## src/rtl/memory_tank_sequencer.sv

```systemverilog
// Access sequencer for one EDSAC mercury delay-line tank (32 short words, 18 digits each).
// Optional macro MEM_SEQ_MONITOR_EN enables the once-per-circulation monitor_sync pulse.
module memory_tank_sequencer #(
   parameter int WORD_BITS = 18,
   parameter int WORDS     = 32,
   parameter int ADDR_W    = 5
) (
   input  logic              f1_clk,
   input  logic              f1_rst,
   input  logic              req,
   input  logic              req_write,
   input  logic              req_long,
   input  logic [ADDR_W-1:0] req_addr,
   output logic              req_ack,
   output logic              busy,
   output logic              tank_out,
   output logic              tank_clr,
   output logic              tank_in,
   output logic [4:0]        digit,
   output logic [ADDR_W-1:0] minor_cycle,
   output logic              monitor_sync
);

   localparam logic [4:0]        DIGIT_LAST = 5'(WORD_BITS - 1);
   localparam logic [ADDR_W-1:0] SLOT_LAST  = ADDR_W'(WORDS - 1);

   typedef enum logic [1:0] {IDLE, WAIT, XFER, DONE} state_t;

   state_t            state;
   state_t            state_nxt;
   logic [ADDR_W-1:0] addr_q;
   logic              write_q;
   logic              long_q;

   logic              digit_last;
   logic              slot_last;
   logic [ADDR_W-1:0] eff_addr;
   logic [ADDR_W-1:0] end_slot;
   logic              write_nxt;
   logic              xfer_nxt;
   logic              out_nxt;
   logic              clr_nxt;
   logic              in_nxt;
   logic              ack_nxt;
   logic              busy_nxt;

   // Slot preceding a, modulo the circulation.
   function automatic logic [ADDR_W-1:0] prev_slot(input logic [ADDR_W-1:0] a);
      return (a == '0) ? SLOT_LAST : a - ADDR_W'(1);
   endfunction

   // True in the last digit of the slot before a: the next cycle reads (a,0).
   function automatic logic at_pre(input logic [ADDR_W-1:0] a,
                                   input logic [ADDR_W-1:0] slot,
                                   input logic              last);
      return last && (slot == prev_slot(a));
   endfunction

   assign digit_last = (digit == DIGIT_LAST);
   assign slot_last  = (minor_cycle == SLOT_LAST);
   assign eff_addr   = req_long ? {req_addr[ADDR_W-1:1], 1'b0} : req_addr;
   assign end_slot   = long_q ? (addr_q | ADDR_W'(1)) : addr_q;

   // Circulation position counters
   always_ff @(posedge f1_clk) begin
      if (f1_rst) begin
         digit       <= '0;
         minor_cycle <= '0;
      end else if (digit_last) begin
         digit       <= '0;
         minor_cycle <= slot_last ? '0 : minor_cycle + ADDR_W'(1);
      end else begin
         digit <= digit + 5'd1;
      end
   end

   // Request fields are held only from acceptance onward, so no reset is needed
   always_ff @(posedge f1_clk) begin
      if (state == IDLE && req) begin
         addr_q  <= eff_addr;
         write_q <= req_write;
         long_q  <= req_long;
      end
   end

   always_comb begin
      state_nxt = state;
      write_nxt = write_q;
      case (state)
         IDLE: begin
            write_nxt = req_write;
            // A request sampled just before its slot skips WAIT entirely
            if (req) begin
               state_nxt = at_pre(eff_addr, minor_cycle, digit_last) ? XFER : WAIT;
            end
         end
         WAIT: begin
            if (at_pre(addr_q, minor_cycle, digit_last)) begin
               state_nxt = XFER;
            end
         end
         XFER: begin
            if (digit_last && minor_cycle == end_slot) begin
               state_nxt = DONE;
            end
         end
         DONE: state_nxt = IDLE;
         default: state_nxt = IDLE;
      endcase
      xfer_nxt = (state_nxt == XFER);
      out_nxt  = xfer_nxt && !write_nxt;
      clr_nxt  = xfer_nxt && write_nxt;
      in_nxt   = xfer_nxt && write_nxt;
      ack_nxt  = (state_nxt == DONE);
      busy_nxt = (state_nxt != IDLE);
   end

   always_ff @(posedge f1_clk) begin
      if (f1_rst) begin
         state    <= IDLE;
         req_ack  <= 1'b0;
         busy     <= 1'b0;
         tank_out <= 1'b0;
         tank_clr <= 1'b0;
         tank_in  <= 1'b0;
      end else begin
         state    <= state_nxt;
         req_ack  <= ack_nxt;
         busy     <= busy_nxt;
         tank_out <= out_nxt;
         tank_clr <= clr_nxt;
         tank_in  <= in_nxt;
      end
   end

`ifdef MEM_SEQ_MONITOR_EN
   logic monitor_q;

   // Reset lands the counters on (0,0), which is itself the sync position
   always_ff @(posedge f1_clk) begin
      if (f1_rst) begin
         monitor_q <= 1'b1;
      end else begin
         monitor_q <= digit_last && slot_last;
      end
   end

   assign monitor_sync = monitor_q;
`else
   assign monitor_sync = 1'b0;
`endif

endmodule

```

## config.mk

```make
export PLATFORM = ihp-sg13g2
export DESIGN_NAME = memory_tank_sequencer
export DESIGN_NICKNAME = d
export VERILOG_FILES = /design/src/rtl/memory_tank_sequencer.sv
export SDC_FILE = /design/constraint.sdc
export NUM_CORES = 1
export LEC_CHECK = 0
export BUFFER_PORTS_ARGS = -buffer_cell sg13g2_buf_4
export CAP_MARGIN = 20
export CORE_MARGIN = 20
export CORE_UTILIZATION = 57
export CTS_BUF_LIST = sg13g2_buf_4 sg13g2_buf_8
export DETAILED_ROUTE_END_ITERATION = 7
export GPL_TIMING_DRIVEN = 0
export HOLD_SLACK_MARGIN = 0.06
export PLACE_DENSITY = 0.88
export SETUP_SLACK_MARGIN = 0.15
export SLEW_MARGIN = 20
export SYNTH_ARGS = -nofsm -noshare
export SYNTH_HDL_FRONTEND = slang
export SYNTH_SLANG_ARGS = --single-unit
```

## constraint.sdc

```tcl
create_clock -name f1_clk -period 1.57 [get_ports f1_clk]
set_input_delay 0.314 -clock f1_clk [delete_from_list [all_inputs] [get_ports f1_clk]]
set_output_delay 0.314 -clock f1_clk [all_outputs]
set_load 0.005 [all_outputs]
```

After elaboration in Yosys (flattened, before gate mapping). Index checks and enable logic that the tools add are counted. Widths: inputs -> output; s select.

Register bits after elaboration: 23. Input port bits: 10. Output and inout bits: 16. Word-level logic and storage cells: 47.

Add/subtract/negate cells: 4. Reduce and logical (&&, ||, !) cells: 12. Multiplexer cells: 11. Equal/unequal tests: 10.

Operators with widths (number): $eq 5x5->1 (3); $mux 5 (3); $add 5x1->5 const B (2); $eq 5x5->1 const B (2); $logic_not 5->1 (2); $sub 5x1->5 const B (2); $eq 2x2->1 const B (4); $mux 2 (4); $pmux 2 s4 (1); $logic_and 1x1->1 (6); $mux 1 (3); $eq 2x1->1 const B (1); $logic_not 2->1 (1); $reduce_bool 2->1 (1); $reduce_or 2->1 (1); $logic_not 1->1 (1).

Depth between registers and ports, before layout. Gate-level depths: netlist of the first run.

Word-level depth: 10. Mapped depth: 7. Mapped depth without buffers: 6.

Least setup slack after synthesis of the first run. Ideal clock, no wire load.

Path type: input port to flip-flop. Start point: input port req_addr[1]. End point: register tank_out. Arrival time: 1.089 ns. Library setup time: 0.140 ns. Buffers on the path: 0. Slack: 0.341 ns. Data required time: 1.430 ns. Stages: 6. Path through: xor2_1 or3_1 a221oi_1 a21o_1 nand4_1 nor4_1.

Word-level cells in the longest chain between the ends: 9. Elaborated cells between the ends (all ways): 10. Classes of those cells: add/sub: 1; eq/ne: 2; mux: 4; reduce/logical: 3.

Ends and longest elaborated chain: from (decl) (RTL line 13) `input logic [ADDR_W-1:0] req_addr,`; $sub 5x1->5 / $logic_not 5->1 (equally long branches) (RTL line 49) `return (a == '0) ? SLOT_LAST : a - ADDR_W'(1);`; $mux 5 (*) (RTL line 49); $eq 5x5->1 (*) (RTL line 56) `return last && (slot == prev_slot(a));`; $logic_and 1x1->1 (*) (RTL line 56); $mux 2 (*) (RTL line 94) `state_nxt = at_pre(eff_addr, minor_cycle, digit_last) ? XFER : WAIT;`; $mux 2 (*) (RTL line 93) `if (req) begin`; $pmux 2 s4 (*) (RTL line 89) `case (state)`; $eq 2x2->1 (*) (RTL line 110) `xfer_nxt = (state_nxt == XFER);`; $logic_and 1x1->1 (*) (RTL line 111) `out_nxt = xfer_nxt && !write_nxt;`; to (signal assigned) (RTL line 130) `tank_out <= out_nxt;`; to (decl) (RTL line 16) `output logic tank_out,`.

Mark *: on every way between the ends. The rest lies on a longest branch, timed or not. A chain may end at the register's enable or synchronous reset.

Worst setup path in the final report of the first run.
Start point: register minor_cycle[1]. End point: register tank_out.

Word-level cells in the longest chain between the ends: 7. Elaborated cells between the ends (all ways): 13. Classes of those cells: eq/ne: 4; mux: 5; reduce/logical: 4.

Ends and longest elaborated chain: from (decl) (RTL line 20) `output logic [ADDR_W-1:0] minor_cycle,`; from (signal assigned) (RTL line 71) `minor_cycle <= slot_last ? '0 : minor_cycle + ADDR_W'(1);`; $eq 5x5->1 (RTL line 56); $logic_and 1x1->1 (RTL line 56); $mux 2 (RTL line 94); $mux 2 (RTL line 93); $pmux 2 s4 (*) (RTL line 89); $eq 2x2->1 (*) (RTL line 110); $logic_and 1x1->1 (*) (RTL line 111).

Marks and branches as above.

==> metrics.md, run 1 <==
| Metric | Value |
|---|---|
| CTS Root Cell | `buf_4` |
| Non-Filler Instances | `198` |
| Ports | `26` |
| Number of global-route vias before repair | `about 1100` |
| Maximum VDD drop | `~2.2 mV` |
| Peak Freq | `730.2 MHz` |
| Netlist cell types | `27` |
| Worst Hold Class | `in2reg` |
| Crit path DAT | `1410 ps` |
| Relative slew slack | `91.53%` |
| Worst setup endpoint | `tank_out` |
| I/O Buffers | `24` |
| Setup-failing EPs final | `0` |
| GRT Total Usage | `between 5 and 6%` |
| Area delta synth->final | `29.61%` |
| Clock Latency Late Sink | `190 ps` |
| Leakage power of the design | `a little under 70 nW` |
| Commonest non-fill, non-tap cells in the layout | `buf_4, tiehi, dfrbpq_1, nor2_1` |
| Final period util | `slightly below 90%` |
| Die Wd | `104.3 microns` |
| CP Capture Type | `register` |
| R2R Path Start | `minor_cycle[1]` |
| Via-to-Cell Ratio | `5.652` |
| Detailed-placement wirelength estimate | `3.426 mm` |
| Setup TNS | `0 ps` |
| Max clock buf depth | `2` |
| Min Tclk post-route | `between 1000 and 1500 ps` |
| Num rows | `16` |
| Global-route wire length before repair | `6.825 mm` |
| Pin count of the biggest net entering global routing | `9` |
| Die area | `about 11000 sq um` |
| Initial antenna violation count | `0` |
| Synth Register Bits | `23` |
| Clk sink count | `23` |
| Antenna viol nets, final | `0` |
| R2r setup slk | `about 200 ps` |
| Placed Instances | `~190` |
| Max FO, Critical Path | `7` |
| Slew Limit Fails | `0` |
| Metal3 usage | `7.669%` |
| Syn Inst Count | `138` |
| Outcome | `complete, no violations` |
| Worst endpoint required time | `~1600 ps` |
| RSZ-0062 raised after global routing | `no` |
| Share of layout cells above drive strength 1 | `21.21%` |
| GP Congestion | `0.4905` |
| Yosys Warn Count | `1` |
| Clk slew on worst S/H paths | `40 ps` |
| Pre-CTS WS | `between 80 and 90 ps` |
| GRT Max-Usage Layer | `Metal2` |
| DRT iter0 DRCs | `92` |
| Worst r2r dst | `tank_out` |
| Crit start category | `register` |
| Drt first pass iters | `4` |
| Pwr/cell area | `411.8 nW/um^2` |
| Hold Violations, Final | `0` |
| Fraction of the yosys area taken by sequential cells | `between 40% and 50%` |
| Final worst slack | `200.4 ps` |
| Cell area after synthesis | `2353 sq um` |
| CTS tree | `built` |
| WS Path Type | `reg2reg` |
| Final Cell Area | `3050 sq um` |
| Slew @ Worst Pin | `212.3 ps` |
| Tapcell Cnt | `0` |
| Max-fanout violation count | `0` |
| Crit. Startpoint | `minor_cycle[1]` |
| Final WL | `4.249 mm` |
| Initial Util | `60.95%` |
| Final Util | `between 70% and 80%` |
| # nets final | `209` |
| DP Area | `2890 sq um` |
| Maxcap violations | `0` |
| Core area | `3861 sq um` |
| H-tree lvl count | `2` |
| DRC | `0` |
| Worst hold slack | `279.3 ps` |
| Die Y | `104.3 microns` |
| Metal4 usage | `0.1366%` |
| Cell depth of the worst flop-to-flop path | `7` |
| GRT overflow | `0` |
| Commonest non-fill, non-tap cell in the layout | `buf_4` |
| Final Power | `1.256 mW` |
| Number of antenna cells inserted | `0` |
| CTS Hold Buffers Added | `0` |
| Routed via count | `roughly 1100` |
| TritonCTS Buffers | `5` |
| Worst Skew | `5.857 ps` |
| WL per Instance | `between 20 and 25 microns` |
| Mean area per synthesized cell | `17.05 sq um` |
| Metal2 Usage GRT | `between 15 and 20%` |
[power breakdown]
group          internal (mW)  total, mW  switching [mW]
clock network          0.119      0.238           0.119
registers              0.839      0.867          0.0282
logic                 0.0790      0.151          0.0715
total                   1.04       1.26           0.219
[routing by layer]
layer / vias to the layer above / routed length (microns)
Metal1: 595 / -
Metal2: 475 / 2420
Metal3: 47 / 1540
Metal4: 2 / 269
Metal5: - / 19
[critical path, cell delays in order (launching register included)]
cell and delay, ps:
dfrbpq_1 280, xor2_1 170, nand3_1 100, a221oi_1 220
buf_1 130, a221oi_1 80, buf_2 110, nor4_2 130
[what timing repair did]
action                     4_1_cts  5_1_grt
cloned                           0        0
gates resized for setup          0        9
setup endpoints to repair        1        2
setup buffers                    2        2
pin swaps                        1        4
[how the worst min path moves through the flow]
stage	startpoint	endpoint	slack, ps	cells after the start
detailed placement	long_q	long_q	310	1
global route	f1_rst	state[0]	260	2
floorplan	long_q	long_q	300	1
CTS	f1_rst	state[0]	260	2
global placement	long_q	long_q	310	1
finish	f1_rst	state[0]	280	2
[sequential cells by signal, indices dropped and copies added, names as in the netlist]
register     flops
busy             1
digit            5
addr_q           5
long_q           1
state            2
minor_cycle      5
tank_in          1
req_ack          1
tank_out         1
write_q          1
[cell usage after synthesis (all sizes together)]
library cell	number	area (sq um)
nand4	4	43.55
or3	2	25.40
nor2	13	94.35
and3	1	12.70
nor3	5	45.36
buf	4	30.84
nand3	5	45.36
dfrbpq	23	1127
and4	1	14.52
xor2	10	145.2
nor2b	7	63.50
tiehi	1	7.258
xnor2	10	145.2
a21oi	6	54.43
and2	3	27.22
or2	2	19.96
nor4	5	54.43
nand2b	7	63.50
mux2	7	127.0
a21o	2	25.40
inv	4	21.77
o21ai	4	36.29
tielo	1	7.258
nand2	6	43.55
a221oi	5	72.58
[final cells by class]
cell class,instances,area (sq um)
tie,24,174.2
sequential,23,1134
inverter,4,21.77
fill,160,811.0
timing repair buffer,32,411.9
clock buffer,5,72.58
buffer,4,30.84
multi-input combinational,105,1199
clock inverter,1,5.443
[cell families after synthesis]
family | count (synthesis) | share of synthesized area [%]
compound gates | 17 | 8.019
mux | 7 | 5.397
buf+inv | 8 | 2.236
simple gates | 61 | 23.52
flops | 23 | 47.88
other cells | 2 | 0.6168
xor+xnor | 20 | 12.34
Power figures use the tool's default switching activity.
==> run 2: changes to the inputs <==
--- a/config.mk
+++ b/config.mk
@@ -13,8 +13,9 @@
 export DETAILED_ROUTE_END_ITERATION = 7
 export GPL_TIMING_DRIVEN = 0
 export HOLD_SLACK_MARGIN = 0.06
-export PLACE_DENSITY = 0.88
+export PLACE_DENSITY = 0.86
 export SETUP_SLACK_MARGIN = 0.15
+export SKIP_CTS_REPAIR_TIMING = 1
 export SLEW_MARGIN = 20
 export SYNTH_ARGS = -nofsm -noshare
 export SYNTH_HDL_FRONTEND = slang
==> metrics.md, run 2 (synthesized netlist as in run 1, its figures left out) <==
| Metric | Value |
|---|---|
| Peak Freq | `about 740 MHz` |
| Commonest non-fill, non-tap cell in the layout | `buf_4` |
| WS Path Type | `reg2reg` |
| Pwr/cell area | `419.2 nW/um^2` |
| Crit path DAT | `between 1000 and 1500 ps` |
| Max-fanout violation count | `0` |
| Worst endpoint required time | `about 1600 ps` |
| DRC | `0` |
| Comb power frac | `11.7%` |
| Global-route wire length before repair | `between 6 and 7 mm` |
| I/O Buffers | `24` |
| GRT overflow | `0` |
| Crit start category | `register` |
| Die area | `10870 sq um` |
| Num rows | `16` |
| Final period util | `85.93%` |
| Leakage power of the design | `72.34 nW` |
| H-tree lvl count | `2` |
| Tapcell Cnt | `0` |
| P_sw | `0.2234 mW` |
| Hold Violations, Final | `0` |
| Maximum VDD drop | `~3.4 mV` |
| Hold Crit Depth | `2` |
| Core area | `slightly below 4000 sq um` |
| R2R Path Start | `minor_cycle[1]` |
| Die Wd | `104.3 microns` |
| Final worst slack | `220.9 ps` |
| Final Cell Area | `2999 sq um` |
| Die Y | `104.3 microns` |
| CP Capture Type | `register` |
| Setup TNS | `0 ps` |
| Initial Util | `about 61%` |
| Via-to-Cell Ratio | `approximately 5.7` |
| DRT iter0 DRCs | `94` |
| Antenna viol nets, final | `0` |
| Int Pwr | `1.034 mW` |
| Setup-failing EPs final | `0` |
| Slew @ Worst Pin | `226.3 ps` |
| Sw Ratio | `17.76%` |
| Worst Skew | `5.688 ps` |
| Non-Filler Instances | `196` |
| Pre-CTS WS | `between 100 and 150 ps` |
| CTS tree | `built` |
| Ports | `26` |
| Number of global-route vias before repair | `between 1000 and 1500` |
| Drt first pass iters | `4` |
| Worst hold slack | `~260 ps` |
| Critical-path top delay cell | `dfrbpq_1` |
| Relative slew slack | `90.97%` |
| Detailed-placement wirelength estimate | `3.301 mm` |
| Slew Limit Fails | `0` |
| Min Tclk post-route | `1349 ps` |
| RSZ-0062 raised after global routing | `no` |
| GRT Total Usage | `under 10%` |
| # nets final | `207` |
| TritonCTS Buffers | `5` |
| Clock power frac | `around a fifth` |
| Number of antenna cells inserted | `0` |
| Worst r2r dst | `tank_out` |
| Worst Hold Class | `in2reg` |
| Final WL | `4.211 mm` |
| Clk sink count | `23` |
| Commonest non-fill, non-tap cells in the layout | `buf_4, tiehi, dfrbpq_1, nor2_1` |
| Biggest regs | `addr_q (5), digit (5), minor_cycle (5)` |
| Clock Latency Late Sink | `~200 ps` |
| Worst Hold Path EP | `state[0]` |
| R2r setup slk | `approximately 220 ps` |
| Slowest stage delay, CP | `280 ps` |
| GP Congestion | `0.4861` |
| Max clock buf depth | `2` |
| Reg power frac | `68.8%` |
| DP Area | `2890 sq um` |
| Maxcap violations | `0` |
| Max FO, Critical Path | `7` |
| Cell depth of the worst flop-to-flop path | `7` |
| Outcome | `complete, no violations` |
| Clk slew on worst S/H paths | `40 ps` |
| Pin count of the biggest net entering global routing | `9` |
| Placed Instances | `about 190` |
| CTS Root Cell | `buf_4` |
| HP Start | `f1_rst` |
| Initial antenna violation count | `0` |
| Routed via count | `1108` |
| Share of layout cells above drive strength 1 | `17.86%` |
| Area delta synth->final | `27.45%` |
| WL per Instance | `around 21 microns` |
| Cell Chain, Critical Path | `xor2_1, nand3_1, a221oi_1, buf_2, a21o_1, nand4_1, nor4_1` |
-- run 2: cell types whose count changed in the layout (fill, tap and decap cells not counted), sizes merged --
cell / change
buf: -2
-- run 2: how the worst max path moves through the flow --
stage                   startpoint  endpoint  depth (start not counted)
floorplan              req_addr[1]  tank_out                          6
global placement       req_addr[0]  tank_out                          7
detailed placement     req_addr[0]  tank_out                          7
CTS                 minor_cycle[0]  tank_out                          7
global route              digit[1]   tank_in                          7
finish              minor_cycle[1]  tank_out                          7
-- run 2: layout make-up --
type,instances,area (sq um)
multi-input cells,105,1170
tie cells,24,174.2
flip-flops and latches,23,1129
clock buffers,5,72.58
repair buffers,30,395.5
inverters,4,21.77
plain buffers,4,30.84
fillers,164,861.8
clock inverters,1,5.443
-- run 2: worst max-delay path, delay by kind of cell, from the launching register on --
| kind | cells | cell delay [ps] |
|---|---|---|
| simple gates | 3 | 340 |
| xor+xnor | 1 | 170 |
| flops | 1 | 280 |
| buf+inv | 1 | 120 |
| compound gates | 2 | 300 |
-- run 2: power groups by stage --
stage	Sequential [mW]	Combinational, mW	Clock (mW)
2_1_floorplan	0.868	0.0936	0
3_3_place_gp	0.873	0.131	0
3_5_place_dp	0.874	0.141	0
4_1_cts	0.864	0.142	0.251
5_1_grt	0.868	0.163	0.273
6_report	0.865	0.147	0.246
-- run 2: stage by stage --
stage               util, %  power, mW
floorplan                 -     0.9612
global placement      74.11      1.005
detailed placement    74.86      1.015
CTS                   76.88      1.257
global route          77.68      1.304
finish                77.68      1.257
-- run 2: per-layer routing --
layer / wire length [microns] / global-route usage (%) / part of all wire [%]
Metal3: 1597 / 7.837 / 38
Metal5: 0 / 0 / 0
Metal2: 2361 / 16.67 / 56
Metal4: 252 / 0.1366 / 6.0
